File: src/rtl/imem_line_responder.sv
// Instruction-fetch responder backed by a single-line buffer.
// Misses refill the whole line with a fixed-length burst from the backing bus.
module imem_line_responder #(
  parameter int BMEM_W = 64,
  parameter int BEATS  = 4
) (
  input  logic              clk,
  input  logic              rst,
  input  logic [31:0]       imem_addr,
  input  logic [3:0]        imem_rmask,
  input  logic              imem_invalidate,
  output logic [31:0]       imem_rdata,
  output logic              imem_resp,
  output logic [31:0]       bmem_addr,
  output logic              bmem_read,
  input  logic              bmem_ready,
  input  logic [BMEM_W-1:0] bmem_rdata,
  input  logic              bmem_rvalid
);
  localparam int LINE_BITS = BMEM_W * BEATS;
  localparam int OFF_W     = $clog2(LINE_BITS / 8);
  localparam int WORDS     = LINE_BITS / 32;
  localparam int TAG_W     = 32 - OFF_W;
  localparam int BEAT_W    = $clog2(BEATS);

  typedef enum logic [1:0] {IDLE, FETCH, FILL} state_e;
  state_e state_q, state_d;

  logic [BEATS-1:0][BMEM_W-1:0] line_q, line_fill;
  logic [WORDS-1:0][31:0]       line_words, fill_words;
  logic [TAG_W-1:0]             tag_q;
  logic [31:2]                  addr_q;
  logic [BEAT_W-1:0]            beat_q;
  logic                         valid_q, inv_pend_q;
  logic                         req, hit, miss, beat_in, last_beat;
  logic                         unused_addr_lo;

  assign unused_addr_lo = ^imem_addr[1:0];

  assign req       = |imem_rmask;
  assign hit       = (state_q == IDLE) && req && valid_q && !imem_invalidate &&
                     (tag_q == imem_addr[31:OFF_W]);
  assign miss      = (state_q == IDLE) && req && !hit;
  assign beat_in   = (state_q == FILL) && bmem_rvalid;
  assign last_beat = beat_in && (beat_q == BEAT_W'(BEATS - 1));
  assign bmem_read = (state_q == FETCH);

  // Line image with the incoming beat merged, so the final response can
  // come from the completed line in the same cycle the last beat lands.
  always_comb begin
    line_fill         = line_q;
    line_fill[beat_q] = bmem_rdata;
  end

  assign line_words = line_q;
  assign fill_words = line_fill;

  always_ff @(posedge clk) begin
    if (!rst) state_q <= IDLE;
    else      state_q <= state_d;
  end

  always_comb begin
    state_d = state_q;
    unique case (state_q)
      IDLE:    if (miss)       state_d = FETCH;
      FETCH:   if (bmem_ready) state_d = FILL;
      FILL:    if (last_beat)  state_d = IDLE;
      default:                 state_d = IDLE;
    endcase
  end

  always_ff @(posedge clk) begin
    if (!rst) begin
      valid_q    <= 1'b0;
      inv_pend_q <= 1'b0;
      beat_q     <= '0;
      addr_q     <= '0;
      imem_resp  <= 1'b0;
      imem_rdata <= '0;
      bmem_addr  <= '0;
    end else begin
      imem_resp <= 1'b0;
      if (hit) begin
        imem_resp  <= 1'b1;
        imem_rdata <= line_words[imem_addr[OFF_W-1:2]];
      end
      if (miss) begin
        addr_q     <= imem_addr[31:2];
        bmem_addr  <= {imem_addr[31:OFF_W], {OFF_W{1'b0}}};
        valid_q    <= 1'b0;
        inv_pend_q <= 1'b0;
      end
      if ((state_q == IDLE) && imem_invalidate) valid_q <= 1'b0;
      // An invalidate while the fill is in flight must outlive the fill.
      if ((state_q != IDLE) && imem_invalidate) inv_pend_q <= 1'b1;
      if ((state_q == FETCH) && bmem_ready) beat_q <= '0;
      if (beat_in) beat_q <= beat_q + BEAT_W'(1);
      if (last_beat) begin
        valid_q    <= !(inv_pend_q || imem_invalidate);
        imem_resp  <= 1'b1;
        imem_rdata <= fill_words[addr_q[OFF_W-1:2]];
      end
    end
  end

  always_ff @(posedge clk) begin
    if (beat_in)   line_q <= line_fill;
    if (last_beat) tag_q  <= addr_q[31:OFF_W];
  end

  a_no_req_busy: assert property (@(posedge clk) disable iff (!rst)
    (state_q != IDLE) |-> !req);

endmodule

File: config.mk
export PLATFORM = asap7
export DESIGN_NAME = imem_line_responder
export DESIGN_NICKNAME = d
export VERILOG_FILES = /design/src/rtl/imem_line_responder.sv
export SDC_FILE = /design/constraint.sdc
export NUM_CORES = 1
export LEC_CHECK = 0
export BUFFER_PORTS_ARGS = -buffer_cell BUFx2_ASAP7_75t_R
export CORE_MARGIN = 1.5
export CORE_UTILIZATION = 60
export CORNER = TC
export DETAILED_ROUTE_END_ITERATION = 6
export PLACE_DENSITY = 0.81
export REMOVE_ABC_BUFFERS = 1
export SYNTH_ARGS = -nofsm -noshare
export SYNTH_HDL_FRONTEND = slang
export SYNTH_SLANG_ARGS = --single-unit
File: constraint.sdc
# times in ps, capacitances in fF
create_clock -name clk -period 338 [get_ports clk]
set_input_delay 33.8 -clock clk [delete_from_list [all_inputs] [get_ports clk]]
set_output_delay 33.8 -clock clk [all_outputs]
set_load 5 [all_outputs]
-- Word level (Yosys, flattened, before mapping)
Cells that the tools add are included.
- register bits after elaboration: 379
- input bits: 105
- output and inout bits: 66
- logic and storage cells: 69
- add/sub/neg operators: 1
- $lt $le $gt $ge: 4
- equality and inequality tests: 7
- multiplexer cells: 21
- reductions and logical operators: 23
- operator list (operator ; count):
    256-bit bitwise mux ; 1
    32-bit binary-select mux with 3-bit select ; 2
    64-bit demux with 2-bit select ; 1
    32-bit 2-to-1 mux ; 4
    64-bit 2-to-1 mux ; 1
    27-bit equality test ; 1
    1-bit logical AND ; 11
    2-bit 2-to-1 mux ; 5
    3-bit by 4-bit < comparator with 1-bit output (second input constant) ; 2
    2-bit nonzero test ; 4
    1-bit 2-to-1 mux ; 6
    2-bit case mux with 3 select lines ; 1
    2-bit equality test (second input constant) ; 2
    2-bit != test (second input constant) ; 2
    4-bit OR reduction ; 1
    1-bit logical NOT ; 3
    2-bit by 3-bit < comparator with 1-bit output (second input constant) ; 1
    3-bit AND reduction ; 1
    3-bit nonzero test ; 1
    2-bit by 1-bit adder with 2-bit output (second input constant) ; 1
    2-bit by 1-bit equality test with 1-bit output (second input constant) ; 1
    2-bit by 1-bit greater-or-equal comparator with 1-bit output (second input constant) ; 1
    2-bit logical NOT ; 1
    2-bit by 1-bit != test with 1-bit output (second input constant) ; 1
    1-bit logical OR ; 1

-- Logic depth before layout (Yosys ltp)
Gate-level depths: netlist (run 1).
- depth in word-level cells: 10
- mapped depth: 9

-- Least setup slack after synthesis (run 1)
Ideal clock, no wire load.
- path kind: register to register
- from: register tag_q[25]
- to: register addr_q[22] (netlist bit)
- data arrival time: 295.0 ps
- path slack: 22.9 ps
- stages on the path, launching flop included: 8
- path buffers: 1
- cells stage by stage: DFFHQNx1 XOR2x1 AND5x1 AND5x1 AND5x2 OR2x2 BUFx2 OA211x2
- word-level cells in the longest chain between the ends: 4
- ends and longest elaborated chain (item ; line ; source):
    start: declaration ; 31 ; logic [TAG_W-1:0] tag_q;
    start signal: assignment ; 109 ; if (last_beat) tag_q <= addr_q[31:OFF_W];
    27-bit equality test ; 42 ; (tag_q == imem_addr[31:OFF_W]);
    1-bit logical AND ; 41 ; assign hit = (state_q == IDLE) && req && valid_q && !imem_invalidate &&
    1-bit logical NOT ; 43 ; assign miss = (state_q == IDLE) && req && !hit;
    1-bit logical AND ; 43 ;
    end signal: assignment ; 89 ; addr_q <= imem_addr[31:2];
    end: declaration ; 32 ; logic [31:2] addr_q;
No other way between the ends.
A chain may end at the register's enable or synchronous reset.

-- Worst setup path after layout (run 1)
- from: register beat_q[0]
- to: register imem_rdata[5]
- word-level cells in the longest chain between the ends: 8
- ends and longest elaborated chain (item ; line ; source):
    start: declaration ; 33 ; logic [BEAT_W-1:0] beat_q;
    start signal: assignment ; 98 ; if (beat_in) beat_q <= beat_q + BEAT_W'(1);
    2-bit by 3-bit < comparator with 1-bit output (not written as such) or 2-bit by 1-bit greater-or-equal comparator with 1-bit output (tied branches) ; 52 ; line_fill[beat_q] = bmem_rdata;
    1-bit logical AND (not written as such) ; 52 ;
    64-bit 2-to-1 mux (not written as such) ; 52 ;
    64-bit demux with 2-bit select ; 52 ;
    256-bit bitwise mux ; 52 ;
    32-bit binary-select mux with 3-bit select ; 102 ; imem_rdata <= fill_words[addr_q[OFF_W-1:2]];
    32-bit 2-to-1 mux (not written as such) ; 102 ;
    32-bit 2-to-1 mux ; 99 ; if (last_beat) begin
    end signal: assignment ; 86 ; imem_rdata <= line_words[imem_addr[OFF_W-1:2]];
    end signal: assignment ; 102 ;
    end: declaration ; 12 ; output logic [31:0] imem_rdata,
Parallel ways exist; a longest one is shown, timed or not. The select of a mux whose other input is x is not followed.

==> results of run 1 <==
synth_stat cells, drive strengths merged:
cell type and n:
OA211 367, XOR2 18, AND3 57, TIELO 1, AND2 11, AOI221 9
AOI211 23, NOR2 238, NAND2 207, AO31 26, OA33 9, OR4 10
BUF 297, OR2 14, AND4 2, AOI21 26, AO21 430, INV 288
OR3 198, OAI21 99, AND5 5, OA22 2, AOI22 3, OA21 79
DFFHQN 352
per-layer routing:
| metal | up-vias | share of wire [%] | GRT usage, % |
|---|---|---|---|
| M1 | 10037 | - | - |
| M2 | 14452 | 30 | 33.8 |
| M3 | 2747 | 49 | 31.2 |
| M4 | 292 | 18 | 3.28 |
| M5 | 14 | 3.2 | 2.65 |
| M6 | 6 | 0.022 | 0 |
| M7 | - | 0.045 | 0.0820 |
final timing paths:
kind	startpoint	to	slack, ps	cells past startpoint
worst max-delay path	beat_q[0]$_SDFFE_PN0P_	imem_rdata[5]$_SDFFE_PN0P_	-29	8
worst min-delay path	bmem_rdata[27]	line_q[219]$_DFFE_PP_	2	4
worst max register to register	beat_q[0]$_SDFFE_PN0P_	imem_rdata[5]$_SDFFE_PN0P_	-29	8
worst min register to register	imem_rdata[16]$_SDFFE_PN0P_	imem_rdata[16]$_SDFFE_PN0P_	62	1
metrics by stage:
| step | TNS [ps] | utilization (%) | cells | setup WS [ps] |
|---|---|---|---|---|
| after floorplan | -442017 | - | 2478 | -1604 |
| after global placement | -159 | 62.6 | 2916 | -12.0 |
| after detailed placement | -185 | 62.6 | 2916 | -13.9 |
| after CTS | -79.1 | 67.5 | 3167 | -5.36 |
| after global routing | -311 | 68.4 | 3194 | -13.0 |
| final | -797 | 68.4 | 3194 | -28.9 |
timing repair:
item                       in CTS  in global routing
gates resized for setup        13                 37
setup endpoints to repair      57                113
pin swaps                       7                 26
hold endpoints to repair      287                  0
hold buffers                  201                  0
setup buffers                   8                 20
cloned                          7                  9
area by class of cell:
cell class	count	area [sq um]	share of cell area (%)
Clock inverter	5	0.467	0.128
Tap cell	170	4.96	1.36
Inverter	288	12.7	3.49
Sequential cell	352	103	28.2
Timing Repair Buffer	509	48.4	13.3
Tie cell	5	0.219	0.0601
Clock buffer	31	8.09	2.22
Multi-Input combinational cell	1834	186	51.2
tightest hold or removal path: stages:
cell    delay [ps]
BUFx2           15
BUFx2           24
AND3x1          18
AO21x1          17
cells by family after synthesis:
kind of cell	synth area share (%)
buf+inv	10.9
compound gates	36.2
simple gates	20.3
other cells	0.0135
xor+xnor	0.920
flops	31.7
power by group through the flow:
| stage | clock (mW) | combinational [mW] | sequential (mW) |
|---|---|---|---|
| finish | 0.960 | 0.897 | 1.66 |
| global route | 0.989 | 0.929 | 1.67 |
| CTS | 0.954 | 0.870 | 1.66 |
| detailed placement | 0 | 0.823 | 1.70 |
| global placement | 0 | 0.813 | 1.70 |
| floorplan | 0 | 0.637 | 1.71 |
flip-flops by register name, summed over array words and instances (netlist names):
signal,cells
valid_q,1
inv_pend_q,1
state_q,2
imem_resp,1
beat_q,2
tag_q,27
addr_q,30
line_q,256
imem_rdata,32
==> flow_summary.toml, run 1 <==
[detailed_routing]
wire_per_inst_um = 2.79
firstDrtPassIters = 4
vias_per_cell = 8.62
drcViolationCount = 0
num_vias = 27548
wl_m2_um = 2710
wl_m4_um = 1570
drt.antenna.violating_nets = 0
drt_iter0_markers = 835
wl_um = 8910
wl_m3_um = 4340

[run]
maxCapViolations = 0

[worst_setup_path]
cp_data_required_time_ps = 413
cpPeakStageDelay_ps = 82
worstPathCellList = "BUFx6f > BUFx24 > AND2x4 > BUFx4f > OA211x2 > AOI211x1 > OA211x2 > OA211x2"
arrival_ps = 442
worstPathMaxFanout = 41
critPathBufInv = 3
slowest_stage = "DFFHQNx3"
crit_family = "compound AO/OA/AOI/OAI gates"
path_class = "reg -> reg"
critPathLaunchType = "register"
cp_common_cell = "OA211x2"
endpoint_kind = "register"

[grt]
track_usage_pct = 14.7
grt_pass1_vias = 24048
grt_pass1_wl_um = 13000
grt_max_degree = 94
grt_overflow = 0

[yosys]
syn_area_per_cell_sq_um = 0.117
synth_top_area_share_pct = 31.7
ys_ff_latch = 352
ys_warn_count = 1
ys_seq_area_share_pct = 31.7
netlist_area_sq_um = 323
netlist_instances = 2771
synth_cell_types = 34
yosys.area.top_type = "DFFHQNx1"
yosys-top-cells-area = "DFFHQNx1 (32%), OA211x2 (13%), AO21x1 (12%)"

[cts]
root_buffer = "BUFx8"
clk_path_buf_depth = 3
cts_tree = "built"
h-tree-depth = 1
cts_made_buffers = 21
clock_latency_ps = 94
clock_sinks = 352
cts.clk_slew.worst_paths_ps = 18

[layout]
num-fill-cells = 2494
stdcell_area_sq_um = 364
layout_commonest_cell = "AO21x1"
diodes = 0
final_nets = 3116
final_cell_mix = "AO21x1 (430), OA211x2 (367), BUFx2 (364)"
layout-drive-gt1-share_pct = 35.8
area_growth_syn_to_layout_pct = 12.6

[power_and_ir_drop]
power.total_mw = 3.52
p_sw_share_pct = 29.3
p_leak_nw = 374
comb_power_share_pct = 25.5
seqPwrFrac_pct = 47.2
power_frac_clock_pct = 27.3
switching_power_mw = 1.03
p_int_mw = 2.49
peakVddDrop_mv = 4.44
powerDensity_nw_per_um2 = 9670

[timing]
setup_viol = 74
holdWs_ps = 2.32
hold_viol = 0
skew_ps = 9.57
max_freq_ghz = 2.73
rsz0062_at_grt = "true"
tightestPinTransition_ps = 166
slew_headroom_pct = 48.2
finalWorstSetupSlack_ps = -28.9
post-route-period-util_pct = 109
drv_slew = 0
period_minus_slack_ps = 367

[hold_path]
hold_class = "in -> reg"

[placement]
place_area_sq_um = 333
hpwl_um = 4990
gp_congestion = 0.590
numPortBuffers = 163

[floorplanning]
rows = 85
ios = 171
die_x_um = 26.2
die_h_um = 26.2
die_area_sq_um = 687
start_util_pct = 60.8
core_area_sq_um = 532

[run_status]
violations = "negative setup slack"
outcome = "complete, but fails checks"
No activity file was read; power rests on OpenSTA's default activity.
==> inputs of run 2 (changes only) <==
--- a/config.mk
+++ b/config.mk
@@ -9,6 +9,7 @@
 export CORE_MARGIN = 1.5
 export CORE_UTILIZATION = 60
 export CORNER = TC
+export CTS_BUF_LIST = BUFx8_ASAP7_75t_R
 export DETAILED_ROUTE_END_ITERATION = 6
 export PLACE_DENSITY = 0.81
 export REMOVE_ABC_BUFFERS = 1
==> flow_summary.toml, run 2 (synthesized netlist as in run 1, its figures left out) <==
[run_status]
outcome = "complete, but fails checks"
violations = "negative setup slack"

[detailed_routing]
drcViolationCount = 0
num_vias = 27581
wl_um = 8980
vias_per_cell = 8.55
wire_per_inst_um = 2.78
firstDrtPassIters = 7
drt_iter0_markers = 717
drt.antenna.violating_nets = 0

[grt]
grt_max_degree = 74
grt_pass1_vias = 24263
grt_overflow = 0
track_usage_pct = 14.6
grt_pass1_wl_um = 12900

[power_and_ir_drop]
p_leak_nw = 378
power_frac_clock_pct = 28.4
p_sw_share_pct = 28.9
seqPwrFrac_pct = 46.5
comb_power_share_pct = 25.1
peakVddDrop_mv = 3.18
switching_power_mw = 1.04
powerDensity_nw_per_um2 = 9780
p_int_mw = 2.55

[worst_setup_path]
cpPeakStageDelay_ps = 80
critPathBufInv = 2
endpoint_kind = "register"
r2r-start = "beat_q[0]$_SDFFE_PN0P_"
path_class = "reg -> reg"
r2r-end = "imem_rdata[10]$_SDFFE_PN0P_"
crit_family = "compound AO/OA/AOI/OAI gates"
cp_data_required_time_ps = 417
critPathLaunchType = "register"
reg2reg_slack_ps = -22
worstPathCellList = "BUFx6f > BUFx24 > OR3x1 > AO21x1 > OA211x2 > AO31x2 > OA211x2 > OA211x2"
slowest_stage = "DFFHQNx3"
cp_common_cell = "OA211x2"
r2r_cells = 8
arrival_ps = 439
worstPathMaxFanout = 41

[layout]
area_growth_syn_to_layout_pct = 13.4
final_nets = 3128
layout_commonest_cell = "AO21x1"
multi_input_area_sq_um = 186
top_regs = "line_q: 256 flops, imem_rdata: 32 flops, addr_q: 30 flops"
regMostFlops = "line_q"
seq_area_sq_um = 103
stdcell_count = 3224
layout-drive-gt1-share_pct = 35.9
final_cell_mix = "AO21x1 (430), OA211x2 (367), DFFHQNx1 (347)"
diodes = 0
num-fill-cells = 2518
largest_reg_flops = 256

[placement]
hpwl_um = 4990
gp_congestion = 0.590
numPortBuffers = 163
placedCellCount = 2916

[timing]
rsz0062_at_grt = "true"
post-route-period-util_pct = 107
hold_viol = 0
setup_viol = 49
slew_headroom_pct = 47.3
holdWs_ps = 4.98
drv_slew = 0
period_minus_slack_ps = 360
skew_ps = 5.47
max_freq_ghz = 2.78
finalWorstSetupSlack_ps = -22.1
tightestPinTransition_ps = 169

[cts]
cts_made_buffers = 44
clock_latency_ps = 87
root_buffer = "BUFx8"
h-tree-depth = 2
clock_sinks = 352
cts_tree = "built"
clk_path_buf_depth = 3
cts.clk_slew.worst_paths_ps = 15

[hold_path]
whs_endpoint = "addr_q[13]$_SDFFE_PN0P_"
min_from = "imem_addr[13]"
min_path_cells = 3
hold_class = "in -> reg"

[floorplanning]
start_util_pct = 60.8
ios = 171
die_h_um = 26.2
die_x_um = 26.2
rows = 85
die_area_sq_um = 687
core_area_sq_um = 532

[run]
maxCapViolations = 0
-- run 2: worst reg2reg max path, stage by stage (launching register included) --
cell and delay, ps:
DFFHQNx3 80, BUFx6f 29, BUFx24 28, OR3x1 77
AO21x1 21, OA211x2 36, AO31x2 21, OA211x2 30
OA211x2 32
-- run 2: through the flow --
| stage | worst slack (ps) | power (mW) | area, sq um | util, % | TNS [ps] |
|---|---|---|---|---|---|
| 6_report | -22.1 | 3.58 | 367 | 68.9 | -401 |
| 5_1_grt | -16.7 | 3.66 | 367 | 68.9 | -586 |
| 4_1_cts | -8.58 | 3.55 | 359 | 67.5 | -17.0 |
| 3_5_place_dp | -13.9 | 2.52 | 333 | 62.6 | -185 |
| 3_3_place_gp | -12.0 | 2.51 | 333 | 62.6 | -159 |
| 2_1_floorplan | -1604 | 2.35 | 301 | - | -442017 |
-- run 2: how the worst max path moves through the flow --
| stage | slack (ps) | end | start | depth (start not counted) |
|---|---|---|---|---|
| finish | -22 | imem_rdata[10]$_SDFFE_PN0P_ | beat_q[0]$_SDFFE_PN0P_ | 8 |
| global route | -17 | addr_q[10]$_SDFFE_PN0P_ | tag_q[24]$_DFFE_PP_ | 9 |
| CTS | -9 | addr_q[4]$_SDFFE_PN0P_ | tag_q[25]$_DFFE_PP_ | 8 |
| detailed placement | -14 | imem_rdata[8]$_SDFFE_PN0P_ | beat_q[0]$_SDFFE_PN0P_ | 7 |
| global placement | -12 | imem_rdata[8]$_SDFFE_PN0P_ | beat_q[0]$_SDFFE_PN0P_ | 7 |
| floorplan | -1604 | imem_rdata[0]$_SDFFE_PN0P_ | beat_q[0]$_SDFFE_PN0P_ | 5 |
-- run 2: metal layers --
metal | global-route usage (%) | wire [um] | up-vias
M4 | 3.53 | 1550 | 316
M2 | 33.3 | 2740 | 14480
M1 | - | - | 10077
M5 | 3.25 | 299 | 9
M3 | 30.8 | 4370 | 2694
M6 | 0 | 2 | 5
M7 | 0.0903 | 3 | -
-- run 2: layout make-up --
class / instances / area share, %
Multi-Input combinational cell: 1834 / 50.8
Sequential cell: 352 / 28.0
Timing Repair Buffer: 498 / 13.4
Inverter: 288 / 3.46
Clock buffer: 55 / 2.63
Tap cell: 170 / 1.35
Clock inverter: 22 / 0.294
Tie cell: 5 / 0.0597
-- run 2: power groups by stage --
stage	clock, mW	combinational (mW)	sequential [mW]
floorplan	0	0.637	1.71
global placement	0	0.813	1.70
detailed placement	0	0.823	1.70
CTS	1.02	0.868	1.66
global route	1.06	0.932	1.67
finish	1.02	0.900	1.67
-- run 2: timing repair --
action | 4_1_cts | 5_1_grt
hold endpoints to repair | 287 | 2
gates resized for setup | 9 | 44
gates cloned | 4 | 15
pin swaps | 1 | 32
hold buffers | 181 | 2
endpoints found under the setup margin | 56 | 102
setup buffers | 6 | 23
==> inputs of run 3 (changes only) <==
--- a/config.mk
+++ b/config.mk
@@ -6,12 +6,16 @@
 export NUM_CORES = 1
 export LEC_CHECK = 0
 export BUFFER_PORTS_ARGS = -buffer_cell BUFx2_ASAP7_75t_R
+export CAP_MARGIN = 0
+export CELL_PAD_IN_SITES_DETAIL_PLACEMENT = 0
+export CELL_PAD_IN_SITES_GLOBAL_PLACEMENT = 1
 export CORE_MARGIN = 1.5
-export CORE_UTILIZATION = 60
+export CORE_UTILIZATION = 49
 export CORNER = TC
 export CTS_BUF_LIST = BUFx8_ASAP7_75t_R
 export DETAILED_ROUTE_END_ITERATION = 6
-export PLACE_DENSITY = 0.81
+export HOLD_SLACK_MARGIN = 15.0
+export PLACE_DENSITY_LB_ADDON = 0.1
 export REMOVE_ABC_BUFFERS = 1
 export SYNTH_ARGS = -nofsm -noshare
 export SYNTH_HDL_FRONTEND = slang
==> flow_summary.toml, run 3 (synthesized netlist as in run 1, its figures left out) <==
[detailed_routing]
wl_m3_um = 4470
wl_m4_um = 1010
wl_m2_um = 3500
drt.antenna.violating_nets = 0
drcViolationCount = 0
num_vias = 27579
drt_iter0_markers = 574
wl_um = 9220
vias_per_cell = 8.03
wire_per_inst_um = 2.69
firstDrtPassIters = 4

[power_and_ir_drop]
power.total_mw = 3.65
p_int_mw = 2.59
comb_power_share_pct = 26.3
switching_power_mw = 1.06
power_frac_clock_pct = 28.0
seqPwrFrac_pct = 45.6
p_leak_nw = 378
peakVddDrop_mv = 3.60
powerDensity_nw_per_um2 = 9740
p_sw_share_pct = 29.1

[placement]
gp_congestion = 0.568
hpwl_um = 5420
place_area_sq_um = 337
numPortBuffers = 163
place_ws_ps = -5.82

[timing]
finalWorstSetupSlack_ps = -10.2
tightestPinTransition_ps = 164
drv_slew = 0
skew_ps = 6.67
post-route-period-util_pct = 103
setup_viol = 18
period_minus_slack_ps = 348
rsz0062_at_grt = "true"
slew_headroom_pct = 48.9
max_freq_ghz = 2.87
hold_viol = 0
fin_tns_setup_ps = -106

[worst_setup_path]
reg2reg_slack_ps = -10
critPathLaunchType = "register"
cp_data_required_time_ps = 418
worstPathMaxFanout = 40
r2r-start = "beat_q[0]$_SDFFE_PN0P_"
cp-startpoint = "beat_q[0]$_SDFFE_PN0P_"
r2r-end = "imem_rdata[18]$_SDFFE_PN0P_"
arrival_ps = 428
endpoint_kind = "register"
path_class = "reg -> reg"
r2r_cells = 8

[hold_path]
whs_endpoint = "line_q[52]$_DFFE_PP_"
min_path_cells = 4
hold_class = "in -> reg"
min_from = "bmem_rdata[52]"

[layout]
final_nets = 3267
regMostFlops = "line_q"
diodes = 0
seq_area_sq_um = 103
layout_commonest_cell = "BUFx2"
stdcell_area_sq_um = 375
multi_input_area_sq_um = 186
layout-drive-gt1-share_pct = 38.5
num-fill-cells = 3614
final_cell_mix = "BUFx2 (484), AO21x1 (430), OA211x2 (367)"
largest_reg_flops = 256
area_growth_syn_to_layout_pct = 16.1
top_regs = "line_q: 256 flops, imem_rdata: 32 flops, addr_q: 30 flops"

[cts]
root_buffer = "BUFx8"
h-tree-depth = 2
clock_sinks = 352
cts_made_buffers = 46
clock_latency_ps = 89
clk_path_buf_depth = 3
cts.clk_slew.worst_paths_ps = 15
cts_tree = "built"

[floorplanning]
core_area_sq_um = 651
start_util_pct = 49.7
ios = 171
die_h_um = 28.7
die_x_um = 28.7
rows = 94
die_area_sq_um = 823

[run_status]
outcome = "complete, but fails checks"
violations = "negative setup slack"

[run]
maxCapViolations = 0

[grt]
grt_pass1_wl_um = 13600
grt_overflow = 0
grt_max_degree = 66
track_usage_pct = 12.9
grt_pass1_vias = 24301
[run 3: cell count changes in the layout (fill, tap and decap cells not counted), sizes merged]
cell	previous run	this run
BUF	553	689
INV	310	317
[run 3: worst max-delay path, stage by stage (launching register included)]
cell and delay (ps):
DFFHQNx3 87, BUFx3 31, NAND2x2 17, BUFx6f 29, OA211x2 44, OA211x2 26
INVx1 8, OA211x2 36, OA211x2 32
[run 3: area by class of cell]
class                   count  area share (%)
well taps                 236            1.83
multi-input cells        1834            49.6
tie cells                   5          0.0583
repair buffers            635            14.9
clock buffers              54            2.52
clock inverters            29           0.377
flip-flops and latches    352            27.4
inverters                 288            3.38
[run 3: layer usage]
metal / GRT usage [%] / vias to the layer above / share of wire, %
M1: - / 10361 / -
M2: 30.8 / 15035 / 38
M3: 26.5 / 1953 / 48
M4: 2.40 / 230 / 11
M5: 2.47 / 0 / 2.6
M6: 0 / 0 / 0
M7: 0 / - / 0
[run 3: worst max path at each step]
| stage | end | slack (ps) |
|---|---|---|
| 6_report | imem_rdata[18]$_SDFFE_PN0P_ | -10 |
| 4_1_cts | imem_rdata[25]$_SDFFE_PN0P_ | -1 |
| 3_3_place_gp | imem_rdata[28]$_SDFFE_PN0P_ | -6 |
| 2_1_floorplan | imem_rdata[0]$_SDFFE_PN0P_ | -1604 |
| 5_1_grt | imem_rdata[26]$_SDFFE_PN0P_ | -13 |
| 3_5_place_dp | imem_rdata[28]$_SDFFE_PN0P_ | -6 |
[run 3: per-stage QoR]
stage	instances	utilization, %	hold slack [ps]
after CTS	3421	57.3	15.2
final	3433	57.7	22.3
after detailed placement	3011	51.7	61.7
after floorplan	2478	-	36.9
after global routing	3433	57.7	16.6
after global placement	3011	51.7	61.3
[run 3: power by group through the flow]
stage	Sequential [mW]	Clock, mW	Combinational (mW)
3_3_place_gp	1.70	0	0.825
6_report	1.67	1.02	0.963
2_1_floorplan	1.71	0	0.637
5_1_grt	1.68	1.08	1.01
4_1_cts	1.67	1.03	0.947
3_5_place_dp	1.70	0	0.831
[run 3: timing repair]
action                                  in CTS  in global routing
cloned                                       1                  4
endpoints found under the hold margin      288                  0
setup buffers                                4                  8
resized for setup                           17                 32
hold buffers                               322                  0
pin swaps                                    2                 14
endpoints found under the setup margin      61                143
